$ cat config.mk
export PLATFORM = ihp-sg13g2
export DESIGN_NAME = fetch_sequencer
export DESIGN_NICKNAME = d
export VERILOG_FILES = /design/src/rtl/fetch_sequencer_pkg.sv /design/src/rtl/fetch_out_reg.sv /design/src/rtl/fetch_sequencer.sv
export SDC_FILE = /design/constraint.sdc
export NUM_CORES = 1
export LEC_CHECK = 0
export BUFFER_PORTS_ARGS = -buffer_cell sg13g2_buf_2
export CAP_MARGIN = 20
export CORE_MARGIN = 24
export CORE_UTILIZATION = 57
export DETAILED_ROUTE_END_ITERATION = 6
export PLACE_DENSITY = 0.95
export SYNTH_ARGS = -nofsm -noshare
export SYNTH_HDL_FRONTEND = slang
export SYNTH_SLANG_ARGS = --single-unit
export TNS_END_PERCENT = 50
$ cat constraint.sdc
create_clock -name CLK -period 2.5 [get_ports CLK]
set_input_delay 0.625 -clock CLK [delete_from_list [all_inputs] [get_ports CLK]]
set_output_delay 0.625 -clock CLK [all_outputs]
set_load 0.1 [all_outputs]
$ cat src/rtl/fetch_sequencer_pkg.sv
// Shared types and constants for the instruction fetch sequencer.
// Holds the FSM state encoding, the NOP reset word and the address-legality helper.
package fetch_sequencer_pkg;

    typedef enum logic [1:0] {
        IDLE  = 2'd0,
        RUN   = 2'd1,
        FAULT = 2'd2
    } fetch_state_e;

    localparam int PC_WIDTH = 32;
    localparam logic [31:0] NOP_INSTR = 32'h0000_0013;

    // A byte address is illegal when it is not word aligned or lies beyond the ROM.
    function automatic logic addr_fault(input logic [PC_WIDTH-1:0] addr,
                                        input int unsigned depth);
        return (addr[1:0] != 2'b00) || ({2'b00, addr[PC_WIDTH-1:2]} >= depth);
    endfunction

endpackage

$ cat src/rtl/fetch_out_reg.sv
// Output register stage of the fetch sequencer: captures an instruction/PC pair,
// holds it while decode stalls, and drops it on a flush.
module fetch_out_reg
    import fetch_sequencer_pkg::*;
#(
    parameter int DATA_W = 32
) (
    input  logic                clk,
    input  logic                reset,
    input  logic                load,
    input  logic                flush,
    input  logic [DATA_W-1:0]   instr_in,
    input  logic [PC_WIDTH-1:0] pc_in,
    output logic                out_valid,
    output logic [DATA_W-1:0]   instr_out,
    output logic [PC_WIDTH-1:0] pc_out
);

    logic                valid_q, valid_d;
    logic [DATA_W-1:0]   instr_q, instr_d;
    logic [PC_WIDTH-1:0] pc_q, pc_d;

    // Flush wins over load so a redirect never lets a stale word through.
    always_comb begin
        valid_d = valid_q;
        instr_d = instr_q;
        pc_d    = pc_q;
        if (flush) begin
            valid_d = 1'b0;
        end else if (load) begin
            valid_d = 1'b1;
            instr_d = instr_in;
            pc_d    = pc_in;
        end
    end

    always_ff @(posedge clk) begin
        if (reset) begin
            valid_q <= 1'b0;
            instr_q <= DATA_W'(NOP_INSTR);
            pc_q    <= '0;
        end else begin
            valid_q <= valid_d;
            instr_q <= instr_d;
            pc_q    <= pc_d;
        end
    end

    assign out_valid = valid_q;
    assign instr_out = instr_q;
    assign pc_out    = pc_q;

endmodule

$ cat src/rtl/fetch_sequencer.sv
// Instruction fetch sequencer: walks an external asynchronous ROM, handles branch
// redirects and decode back-pressure, and latches a sticky fault on illegal addresses.
module fetch_sequencer
    import fetch_sequencer_pkg::*;
#(
    parameter int          TAM_ENTRADA = 1024,
    parameter int          TAM_SALIDA  = 32,
    parameter logic [31:0] RESET_PC    = 32'h0000_0000
) (
    input  logic                           CLK,
    input  logic                           RESET,
    output logic [$clog2(TAM_ENTRADA)-1:0] rom_addr,
    input  logic [TAM_SALIDA-1:0]          rom_data,
    input  logic                           branch_taken,
    input  logic [PC_WIDTH-1:0]            branch_target,
    input  logic                           out_ready,
    output logic                           out_valid,
    output logic [TAM_SALIDA-1:0]          instr_out,
    output logic [PC_WIDTH-1:0]            pc_out,
    output logic                           fault,
    output logic [31:0]                    fetch_count
);

    localparam int          ADDR_W = $clog2(TAM_ENTRADA);
    localparam int unsigned DEPTH  = TAM_ENTRADA;

    fetch_state_e        state_q, state_d;
    logic [PC_WIDTH-1:0] pc_q, pc_d;
    logic                fault_q, fault_d;
    logic [31:0]         count_q, count_d;
    logic                load, flush;
    logic                transfer;

    assign rom_addr = pc_q[ADDR_W+1:2];
    assign transfer = out_valid & out_ready;

    // A fetch past the last ROM word only faults when it is actually attempted,
    // so the final word survives a decode stall and is still handed over.
    always_comb begin
        state_d = state_q;
        pc_d    = pc_q;
        fault_d = fault_q;
        count_d = count_q + {31'b0, transfer};
        load    = 1'b0;
        flush   = 1'b0;
        case (state_q)
            IDLE: begin
                if (addr_fault(pc_q, DEPTH)) begin
                    state_d = FAULT;
                    fault_d = 1'b1;
                end else begin
                    state_d = RUN;
                end
            end
            RUN: begin
                if (branch_taken) begin
                    flush = 1'b1;
                    if (addr_fault(branch_target, DEPTH)) begin
                        state_d = FAULT;
                        fault_d = 1'b1;
                    end else begin
                        pc_d = branch_target;
                    end
                end else if (!out_valid || out_ready) begin
                    if (addr_fault(pc_q, DEPTH)) begin
                        flush   = 1'b1;
                        state_d = FAULT;
                        fault_d = 1'b1;
                    end else begin
                        load = 1'b1;
                        pc_d = pc_q + 32'd4;
                    end
                end
            end
            FAULT: begin
                flush = 1'b1;
            end
            default: begin
                state_d = FAULT;
                fault_d = 1'b1;
                flush   = 1'b1;
            end
        endcase
    end

    always_ff @(posedge CLK) begin
        if (RESET) begin
            state_q <= IDLE;
            pc_q    <= RESET_PC;
            fault_q <= 1'b0;
            count_q <= '0;
        end else begin
            state_q <= state_d;
            pc_q    <= pc_d;
            fault_q <= fault_d;
            count_q <= count_d;
        end
    end

    fetch_out_reg #(
        .DATA_W (TAM_SALIDA)
    ) u_out_reg (
        .clk       (CLK),
        .reset     (RESET),
        .load      (load),
        .flush     (flush),
        .instr_in  (rom_data),
        .pc_in     (pc_q),
        .out_valid (out_valid),
        .instr_out (instr_out),
        .pc_out    (pc_out)
    );

    assign fault       = fault_q;
    assign fetch_count = count_q;

endmodule

# --- Word-level counts from Yosys, hierarchy flattened ---
# Index checks and enable logic that the tools add are counted.
totals:
  in_bits: 68
  output_inout_bits: 108
  regBits: 132
  wordCells: 57
classes:
  muxes: 23
  eq_ne: 7
  n_addsub: 2
  order_cmp: 2
  n_bitwise: 3
  n_reduce_logical: 13
ops:
  columns: ["cell", "count"]
  rows:
  - ["$mux 32", 4]
  - ["$ge 30x11->1 const B", 2]
  - ["$add 32x1->32", 1]
  - ["$add 32x3->32 const B", 1]
  - ["$mux 1", 11]
  - ["$mux 2", 5]
  - ["$ne 3x3->1 const B", 3]
  - ["$reduce_and 4->1", 2]
  - ["$pmux 2 s3", 1]
  - ["$reduce_bool 2->1", 3]
  - ["$ne 2x2->1 const B", 2]
  - ["$logic_or 1x1->1", 3]
  - ["$pmux 1 s3", 1]
  - ["$reduce_and 3->1", 1]
  - ["$eq 2x1->1 const B", 1]
  - ["$eq 2x2->1 const B", 1]
  - ["$logic_not 2->1", 1]
  - ["$not 1->1", 2]
  - ["$pmux 1 s2", 1]
  - ["$reduce_and 2->1", 1]
  - ["$reduce_or 2->1", 1]
  - ["$and 1x1->1", 1]
  - ["$logic_not 1->1", 1]

# --- Logic depth before layout (Yosys ltp) ---
# Gate-level depths: netlist of run 1.
logic_depth:
  word_depth: 8
  ltp_mapped: 8
  ltp_nobuf: 5

# --- Cells and area by module ---
# From an unflattened synthesis of run 1, not the netlist that was laid out.
unflattened:
  hier_cells: 643
  hier_area_um2: 12116.3
by_module_without_submodules:
  columns: ["module", "area_per_inst_um2", "n_inst", "cells_per_inst"]
  rows:
  - ["fetch_sequencer", 6088.9, 1, 360]
  - ["fetch_out_reg", 6027.4, 1, 283]

# --- Worst setup path before layout of run 1 ---
# Ideal clock, no wire load.
synth_path:
  path_type: "in2reg"
  from: "in out_ready"
  to: "reg count_q[31], in the netlist fetch_count[31]"
  required_time_ns: 2.378
  setup_slack_ns: 0.716
  path_buffers: 3
  arrival_time_ns: 1.662
  stages: 8
  setup_time_ns: 0.122
  cell_sequence: "buf_2 -> nand4_1 -> nor3_1 -> buf_2 -> nand4_1 -> buf_2 -> nor3_1 -> mux2_1"
synth_between:
  elab_chain_cells: 2
synth_rtl:
  columns: ["element", "line", "source"]
  rows:
  - ["start: declaration", "fetch_sequencer.sv:16", "input logic out_ready,"]
  - ["$and 1x1->1", "fetch_sequencer.sv:35", "assign transfer = out_valid & out_ready;"]
  - ["$add 32x1->32", "fetch_sequencer.sv:43", "count_d = count_q + {31'b0, transfer};"]
  - ["end signal: assignment", "fetch_sequencer.sv:96", "count_q <= count_d;"]
  - ["end: declaration", "fetch_sequencer.sv:30", "logic [31:0] count_q, count_d;"]
# Every way passes these cells.
# A chain may end at the register's enable or synchronous reset.

# --- Final worst setup path of run 1 ---
layout_path:
  from: "reg pc_q[12]"
  to: "reg u_out_reg.instr_q[10], in the netlist u_out_reg.instr_out[10]"
layout_between:
  elab_chain_cells: 8
  elab_cells_between_ends: 12
layout_rtl:
  columns: ["element", "line", "source"]
  rows:
  - ["start: declaration", "fetch_sequencer.sv:28", "logic [PC_WIDTH-1:0] pc_q, pc_d;"]
  - ["start signal: assignment", "fetch_sequencer.sv:94", "pc_q <= pc_d;"]
  - ["$ge 30x11->1 (*)", "fetch_sequencer_pkg.sv:17", "return (addr[1:0] != 2'b00) || ({2'b00, addr[PC_WIDTH-1:2]} >= depth);"]
  - ["$logic_or 1x1->1 (*)", "fetch_sequencer_pkg.sv:17", null]
  - ["$mux 1", "fetch_sequencer.sv:65", "if (addr_fault(pc_q, DEPTH)) begin"]
  - ["$mux 1", "fetch_sequencer.sv:64", "end else if (!out_valid || out_ready) begin"]
  - ["$mux 1", "fetch_sequencer.sv:56", "if (branch_taken) begin"]
  - ["$pmux 1 s2", "fetch_sequencer.sv:46", "case (state_q)"]
  - ["$not 1->1 (no line)", null, null]
  - ["$reduce_and 2->1 (no line) (*)", null, null]
  - ["end signal: assignment", "fetch_out_reg.sv:40", "instr_q <= DATA_W'(NOP_INSTR);"]
  - ["end signal: assignment", "fetch_out_reg.sv:44", "instr_q <= instr_d;"]
  - ["end: declaration", "fetch_out_reg.sv:20", "logic [DATA_W-1:0] instr_q, instr_d;"]
# Every way passes the cells marked *; elsewhere a longest branch is shown, timed or not.

==> key figures, run 1 <==
Pwr
  • Total internal power: 3.98 mW
  • Pleak: 375 nW
  • Maximum ir drop on the vdd rail: 3.97 mV
  • Switching portion of total power: 18.2%
  • Comb pwr share: 8.2%
  • Total power consumption of the routed design: 4.86 mW
  • Clock Power Share: 31.4%
  • Power per standard cell area: 342 nW/µm²
  • Net switching power figure: 0.883 mW
  • Flop pwr share: 60.4%

STA
  • Final period util: 75.2%
  • Unrepaired setup endpoints after global routing: no
  • Pins over their fanout limit: 1
  • Final critical delay including setup and external delays: 1880 ps
  • Worst clock skew: 8.60 ps
  • Max Clock Freq: 532 MHz
  • Final Slew Violations: 0
  • Slew at the pin with the worst max-slew slack: 427 ps
  • Smallest hold slack: 272 ps
  • Tightest slew margin relative to the limit: 83.0%
  • Final hold vios: 0
  • # setup viols final: 0
  • Setup TNS Final: 0 ps

Global routing
  • GRT Util Overall: 8.91%
  • Number of antenna violations at the first check in global routing: 0
  • First-pass GRT wire length: 34900 µm
  • Total congestion overflow: 0
  • Via count of the first global-routing pass: 5108
  • Maximum number of pins on one net before global-route repair: 17

Status
  • Status: complete, but fails checks
  • Violations in the final reports: fanout limit

Detailed routing
  • Count of routing violations after the opening detailed-route iteration: 222
  • Number of DRC violations after detailed routing: 0
  • Aggregate routed wire length: 23300 µm
  • Detailed-route via count: 5078
  • Total length of routed Metal4 wires: 651 µm
  • Drt pass-1 iters: 4
  • Total Metal3 wirelength after detailed routing: 9590 µm
  • Routed Metal2 length: 13100 µm
  • Ratio of routed vias to standard cells: 5.23
  • Highest routed metal layer: Metal4
  • DRT antenna net count: 0
  • Routed wire per std cell: 24.0 µm

Run
  • # Max-Cap Violations: 0

Cells and area
  • Non-Filler Instances: 971
  • Share of post-route cells with drive strength above 1: 23.7%
  • NumNets Final: 1037
  • Antenna Cells: 0
  • Area growth from synthesis to final layout: 29.8%

Clock network
  • Clock transition at the register clock pins on the worst setup and hold paths after CTS: 40 ps
  • Post-CTS Resized: 0
  • Setup Buffers After CTS: 0
  • Clk sink count: 132
  • Cell chosen for the clock root: sg13g2_buf_4
  • TritonCTS clock tree: built
  • Clk buf depth: 3
  • Clock buffers created by TritonCTS: 49
  • Latest clock arrival within the worst-skew pair: 430 ps
  • Cts-stage hold buffer count: 0
  • Level count of the clock H-tree: 5

Critical path
  • Worst reg-to-reg path cell count: 7
  • Crit-path max FO: 8
  • Endpoint of the lowest-slack register-to-register path: u_out_reg.instr_out[10]
  • Critical setup path kind: reg -> reg
  • Crit path capture: u_out_reg.instr_out[10]
  • Data required time of the critical path: 2790 ps
  • Start of the worst register-to-register path: pc_q[12]
  • Source of the critical timing path: pc_q[12]
  • Worst R2R Setup Slack: 620 ps
  • Data arrival time of the critical path: 2170 ps
  • Endpoint type of the worst setup path: flop
  • Startpoint Class: flop

Synth
  • Part of the Yosys area used for sequential elements: 59.0%
  • Average size of a mapped cell: 17.8 µm²
  • Post-synthesis sequential element count: 132
  • Count of unique library cells instantiated by Yosys: 29
  • Total number of yosys warnings: 1
  • Total standard cell area after synthesis: 11000 µm²
  • Mapped Cells: 617

Placement
  • I/O Buffers: 175
  • Routability-driven placement congestion ratio: 0.554
  • Detailed Place HPWL: 18200 µm
  • Cell Count Post-Placement: 918

Min path
  • Worst Hold Class: reg -> reg
  • Cell depth of the worst hold path: 1

Floorplan
  • Number of well-tap cells placed: 0
  • Area of the core: 18800 µm²
  • Io pins: 176
  • Die height: 187 µm
  • Starting density of the core: 58.3%
  • Die Outline Area: 34800 µm²
  • Floorplan die width: 187 µm
  • Placement Rows: 36
through the flow:
stage          worst slack [ps]  cell area, µm²  util [%]
5_1_grt                     504           14200      75.6
6_report                    621           14200      75.6
2_1_floorplan               716           11900         -
4_1_cts                     624           14200      75.6
3_5_place_dp                434           13300      71.0
3_3_place_gp                512           13300      71.0
metal layers:
layer	vias to the layer above	global-route usage [%]
Metal5	-	0
Metal4	0	0.0915
Metal3	121	12.8
Metal2	2225	24.0
Metal1	2732	-
layout by cell type, fill, tap and decap left out, types with 6 or more instances in the layout:
master,instances
sg13g2_buf_2,175
sg13g2_dfrbpq_1,132
sg13g2_tiehi,132
sg13g2_nor2_1,62
sg13g2_a21oi_1,59
sg13g2_nand2_1,56
sg13g2_nand2b_1,45
sg13g2_buf_1,44
sg13g2_and2_1,42
sg13g2_buf_4,33
sg13g2_inv_1,26
sg13g2_o21ai_1,26
sg13g2_xor2_1,23
sg13g2_nand4_1,19
sg13g2_buf_8,16
sg13g2_nand3_1,15
sg13g2_nor4_1,11
sg13g2_nor2b_1,11
sg13g2_a22oi_1,8
sg13g2_and4_1,7
sg13g2_nor3_1,6
cell usage after synthesis:
cell type        instances  area (µm²)
sg13g2_tiehi             1        7.26
sg13g2_nand3_1          15         136
sg13g2_nor2b_1          11        99.8
sg13g2_buf_4             1        14.5
sg13g2_mux2_1            1        18.1
sg13g2_nand4_1          19         207
sg13g2_o21ai_1          26         236
sg13g2_nand2_1          56         406
sg13g2_a21oi_1          59         535
sg13g2_nor2_1           62         450
sg13g2_nor3_1            6        54.4
sg13g2_nor4_1           11         120
sg13g2_a22oi_1           8        86.8
sg13g2_a21o_1            1        12.7
sg13g2_buf_2             6        54.4
sg13g2_or2_1             2        18.1
sg13g2_nand2b_1         45         408
sg13g2_xor2_1           23         334
sg13g2_and4_1            7         102
sg13g2_nor4_2            5         109
sg13g2_xnor2_1           4        58.1
sg13g2_and3_1            4        50.8
sg13g2_or3_1             5        63.5
sg13g2_buf_8             6         142
sg13g2_and2_1           42         381
sg13g2_inv_1            22         120
sg13g2_buf_1            36         261
sg13g2_dfrbpq_1        132        6470
sg13g2_nand2_2           1        10.9
how the worst min path moves through the flow:
| stage | startpoint | endpoint | slack, ps |
|---|---|---|---|
| 2_1_floorplan | pc_q[31] | pc_q[31] | 260 |
| 3_3_place_gp | u_out_reg.pc_out[26] | u_out_reg.pc_out[26] | 260 |
| 3_5_place_dp | u_out_reg.pc_out[26] | u_out_reg.pc_out[26] | 270 |
| 4_1_cts | u_out_reg.pc_out[26] | u_out_reg.pc_out[26] | 280 |
| 5_1_grt | u_out_reg.pc_out[29] | u_out_reg.pc_out[29] | 280 |
| 6_report | u_out_reg.pc_out[28] | u_out_reg.pc_out[28] | 270 |
final cells by class:
type,count,area [µm²]
inverter,22,120
tie,132,958
clock buffer,49,856
timing repair buffer,219,1910
multi-input combinational,413,3900
sequential,132,6470
clock inverter,4,21.8
fill,797,4580
cell families after synthesis:
kind of cell	synth area share (%)
xor+xnor	3.58
simple gates	23.9
mux	0.166
buf+inv	5.40
compound gates	7.94
other cells	0.0662
flops	59.0
sequential cells by signal (all words and copies together), names as in the netlist:
| signal | cells |
|---|---|
| u_out_reg.out_valid | 1 |
| state_q | 2 |
| u_out_reg.instr_out | 32 |
| pc_q | 32 |
| u_out_reg.pc_out | 32 |
| fault | 1 |
| fetch_count | 32 |
power groups by stage:
stage	registers [mW]	logic [mW]	clock network [mW]
finish	2.94	0.397	1.53
global route	2.94	0.425	1.65
CTS	2.94	0.393	1.54
detailed placement	2.97	0.390	0
global placement	2.96	0.384	0
floorplan	3.08	0.180	0
critical path, stage by stage, from the launching register on:
cell             delay (ps)
sg13g2_dfrbpq_1         190
sg13g2_nor4_2           210
sg13g2_nand4_1          270
sg13g2_nor4_2           440
sg13g2_buf_1            270
sg13g2_buf_1            180
sg13g2_nand2b_1         100
sg13g2_a21oi_1           80
(Power assumes the default switching activity.)
==> inputs of run 2 (changes only) <==
--- a/config.mk
+++ b/config.mk
@@ -8,9 +8,9 @@
 export BUFFER_PORTS_ARGS = -buffer_cell sg13g2_buf_2
 export CAP_MARGIN = 20
 export CORE_MARGIN = 24
-export CORE_UTILIZATION = 57
+export CORE_UTILIZATION = 53
 export DETAILED_ROUTE_END_ITERATION = 6
-export PLACE_DENSITY = 0.95
+export PLACE_DENSITY = 0.91
 export SYNTH_ARGS = -nofsm -noshare
 export SYNTH_HDL_FRONTEND = slang
 export SYNTH_SLANG_ARGS = --single-unit
==> constraint.sdc (replaced) <==
create_clock -name CLK -period 1.8 [get_ports CLK]
set_input_delay 0.45 -clock CLK [delete_from_list [all_inputs] [get_ports CLK]]
set_output_delay 0.45 -clock CLK [all_outputs]
set_load 0.1 [all_outputs]
==> key figures, run 2 (synthesized netlist as in run 1, its figures left out) <==
Critical path
  • Data arrival time of the critical path: 1860 ps (-310 ps)
  • Endpoint type of the worst setup path: flop
  • Crit path largest cell delay: 250 ps (-190 ps)
  • Source of the critical timing path: pc_q[12]
  • Crit path cell chain: nor4_2 > nand4_1 > nor4_2 > buf_1 > buf_1 > buf_1 > nand2b_1 > a21oi_1
  • Data required time of the critical path: 2030 ps (-760 ps)
  • Cell with the biggest individual delay on the critical path: sg13g2_nor4_2
  • Startpoint Class: flop
  • Crit-path max FO: 8 (unchanged)
  • Cell repeated most along the worst path: sg13g2_buf_1
  • Critical setup path kind: reg -> reg
  • Start of the worst register-to-register path: pc_q[12]

STA
  • Smallest hold slack: 259 ps (-12.7 ps)
  • Unrepaired setup endpoints after global routing: no
  • Pins over their fanout limit: 1 (unchanged)
  • Tightest slew margin relative to the limit: 86.8% (+3.8 points)
  • Max Clock Freq: 615 MHz (+16%)
  • Final critical delay including setup and external delays: 1630 ps (-254 ps)
  • Min setup slack post-route: 175 ps (-446 ps)
  • Final hold vios: 0 (unchanged)
  • Setup TNS Final: 0 ps (unchanged)
  • Slew at the pin with the worst max-slew slack: 332 ps (-95.5 ps)
  • # setup viols final: 0 (unchanged)
  • Worst clock skew: 8.13 ps (-0.474 ps)
  • Final Slew Violations: 0 (unchanged)
  • Final period util: 90.3% (+15 points)

Run
  • # Max-Cap Violations: 0 (unchanged)

Placement
  • Detailed Place HPWL: 18500 µm (+1.4%)
  • DP Worst Slack: 15.9 ps (-419 ps)
  • I/O Buffers: 175 (unchanged)
  • Routability-driven placement congestion ratio: 0.568 (+2.5%)

Cells and area
  • Antenna Cells: 0 (unchanged)
  • Share of the core filled with cells in the final layout: 74.6% (-1.1 points)
  • Filler instances: 847 (+6.3%)
  • Share of post-route cells with drive strength above 1: 24.0% (+0.27 points)
  • Area growth from synthesis to final layout: 36.5%
  • NumNets Final: 1047 (+0.96%)
  • Sequential cell area in the final layout: 6470 µm² (unchanged)
  • Most common cell after layout, fill and taps aside: sg13g2_buf_2
  • Commonest cells after routing, fill and taps aside: sg13g2_buf_2, sg13g2_dfrbpq_1, sg13g2_tiehi
  • Area of the multi-input gates: 3910 µm² (+0.28%)

Detailed routing
  • DRT antenna net count: 0 (unchanged)
  • Aggregate routed wire length: 24300 µm (+4.1%)
  • Routed wire per std cell: 24.7 µm (+3.1%)
  • Count of routing violations after the opening detailed-route iteration: 271 (+22%)
  • Detailed-route via count: 5224 (+2.9%)
  • Total Metal3 wirelength after detailed routing: 9740 µm (+1.6%)
  • Routed Metal2 length: 13900 µm (+6.4%)
  • Drt pass-1 iters: 4 (unchanged)
  • Number of DRC violations after detailed routing: 0 (unchanged)
  • Total length of routed Metal4 wires: 621 µm (-4.6%)
  • Ratio of routed vias to standard cells: 5.33 (+1.8%)

Floorplan
  • Floorplan die width: 192 µm (+2.8%)
  • Die height: 192 µm (+2.8%)
  • Number of well-tap cells placed: 0 (unchanged)
  • Die Outline Area: 36800 µm² (+5.6%)
  • Io pins: 176 (unchanged)
  • Placement Rows: 37 (+2.8%)
  • Area of the core: 20100 µm² (+6.7%)
  • Starting density of the core: 54.6% (-3.7 points)

Clock network
  • TritonCTS clock tree: built
  • Clock buffers created by TritonCTS: 49 (unchanged)
  • Clk buf depth: 3 (unchanged)
  • Clk sink count: 132 (unchanged)
  • Cell chosen for the clock root: sg13g2_buf_8
  • Cts-stage hold buffer count: 0 (unchanged)
  • Level count of the clock H-tree: 5 (unchanged)
  • Clock transition at the register clock pins on the worst setup and hold paths after CTS: 30 ps (about the same)
  • Latest clock arrival within the worst-skew pair: 360 ps (-70 ps)

Global routing
  • First-pass GRT wire length: 37100 µm (+6.1%)
  • Number of antenna violations at the first check in global routing: 0 (unchanged)
  • Via count of the first global-routing pass: 5208 (+2.0%)
  • GRT Util Overall: 8.92% (+0.011 points)
  • Maximum number of pins on one net before global-route repair: 17 (unchanged)
  • Total congestion overflow: 0 (unchanged)

Pwr
  • Maximum ir drop on the vdd rail: 10.5 mV (+160%)
  • Pleak: 430 nW (+15%)
  • Power per standard cell area: 559 nW/µm² (+64%)
  • Total power consumption of the routed design: 8.37 mW (+72%)

Min path
  • Startpoint of the worst hold path: rom_data[31]
  • Worst Hold Class: in -> reg

Status
  • Status: complete, but fails checks
  • Violations in the final reports: fanout limit
==> run 2: repair_timing <==
action,CTS,global route
setup buffers,0,2
endpoints found under the hold margin,0,0
endpoints found under the setup margin,0,3
gates resized for setup,0,1
==> run 2: per-layer routing <==
metal | global-route usage, % | part of all wire [%] | up-vias
Metal1 | - | - | 2752
Metal2 | 24.8 | 57 | 2349
Metal3 | 12.3 | 40 | 123
Metal4 | 0 | 2.6 | 0
Metal5 | 0 | 0 | -
==> run 2: final timing paths <==
kind	to	cells after the start	slack, ps
worst max-delay path	u_out_reg.instr_out[17]	8	170
worst max register to register	u_out_reg.instr_out[17]	8	170
worst min register to register	u_out_reg.pc_out[15]	1	270
worst min-delay path	u_out_reg.instr_out[31]	3	260
==> run 2: power breakdown <==
part / internal [mW] / switching (mW)
clock network: 2.64 / 1.09
registers: 4.06 / 0.0314
logic: 0.162 / 0.395
==> run 2: final cells by class <==
cell class | instances | share of cell area [%]
flip-flops and latches | 132 | 43.2
multi-input cells | 413 | 26.1
repair buffers | 229 | 13.3
clock buffers | 49 | 10.1
tie cells | 132 | 6.40
inverters | 22 | 0.800
clock inverters | 4 | 0.145
==> run 2: stage by stage <==
step	cells	instance area, µm²
final	981	15000
after global routing	981	15000
after CTS	979	14900
after detailed placement	926	13400
after global placement	925	13400
after floorplan	748	11900
==> run 2: worst max-delay path, delay by kind of cell (launching register included) <==
family | cells | cell delay [ps]
AND/OR/NAND/NOR | 4 | 800
buffers and inverters | 3 | 440
flip-flops | 1 | 180
AO/OA/AOI/OAI | 1 | 80
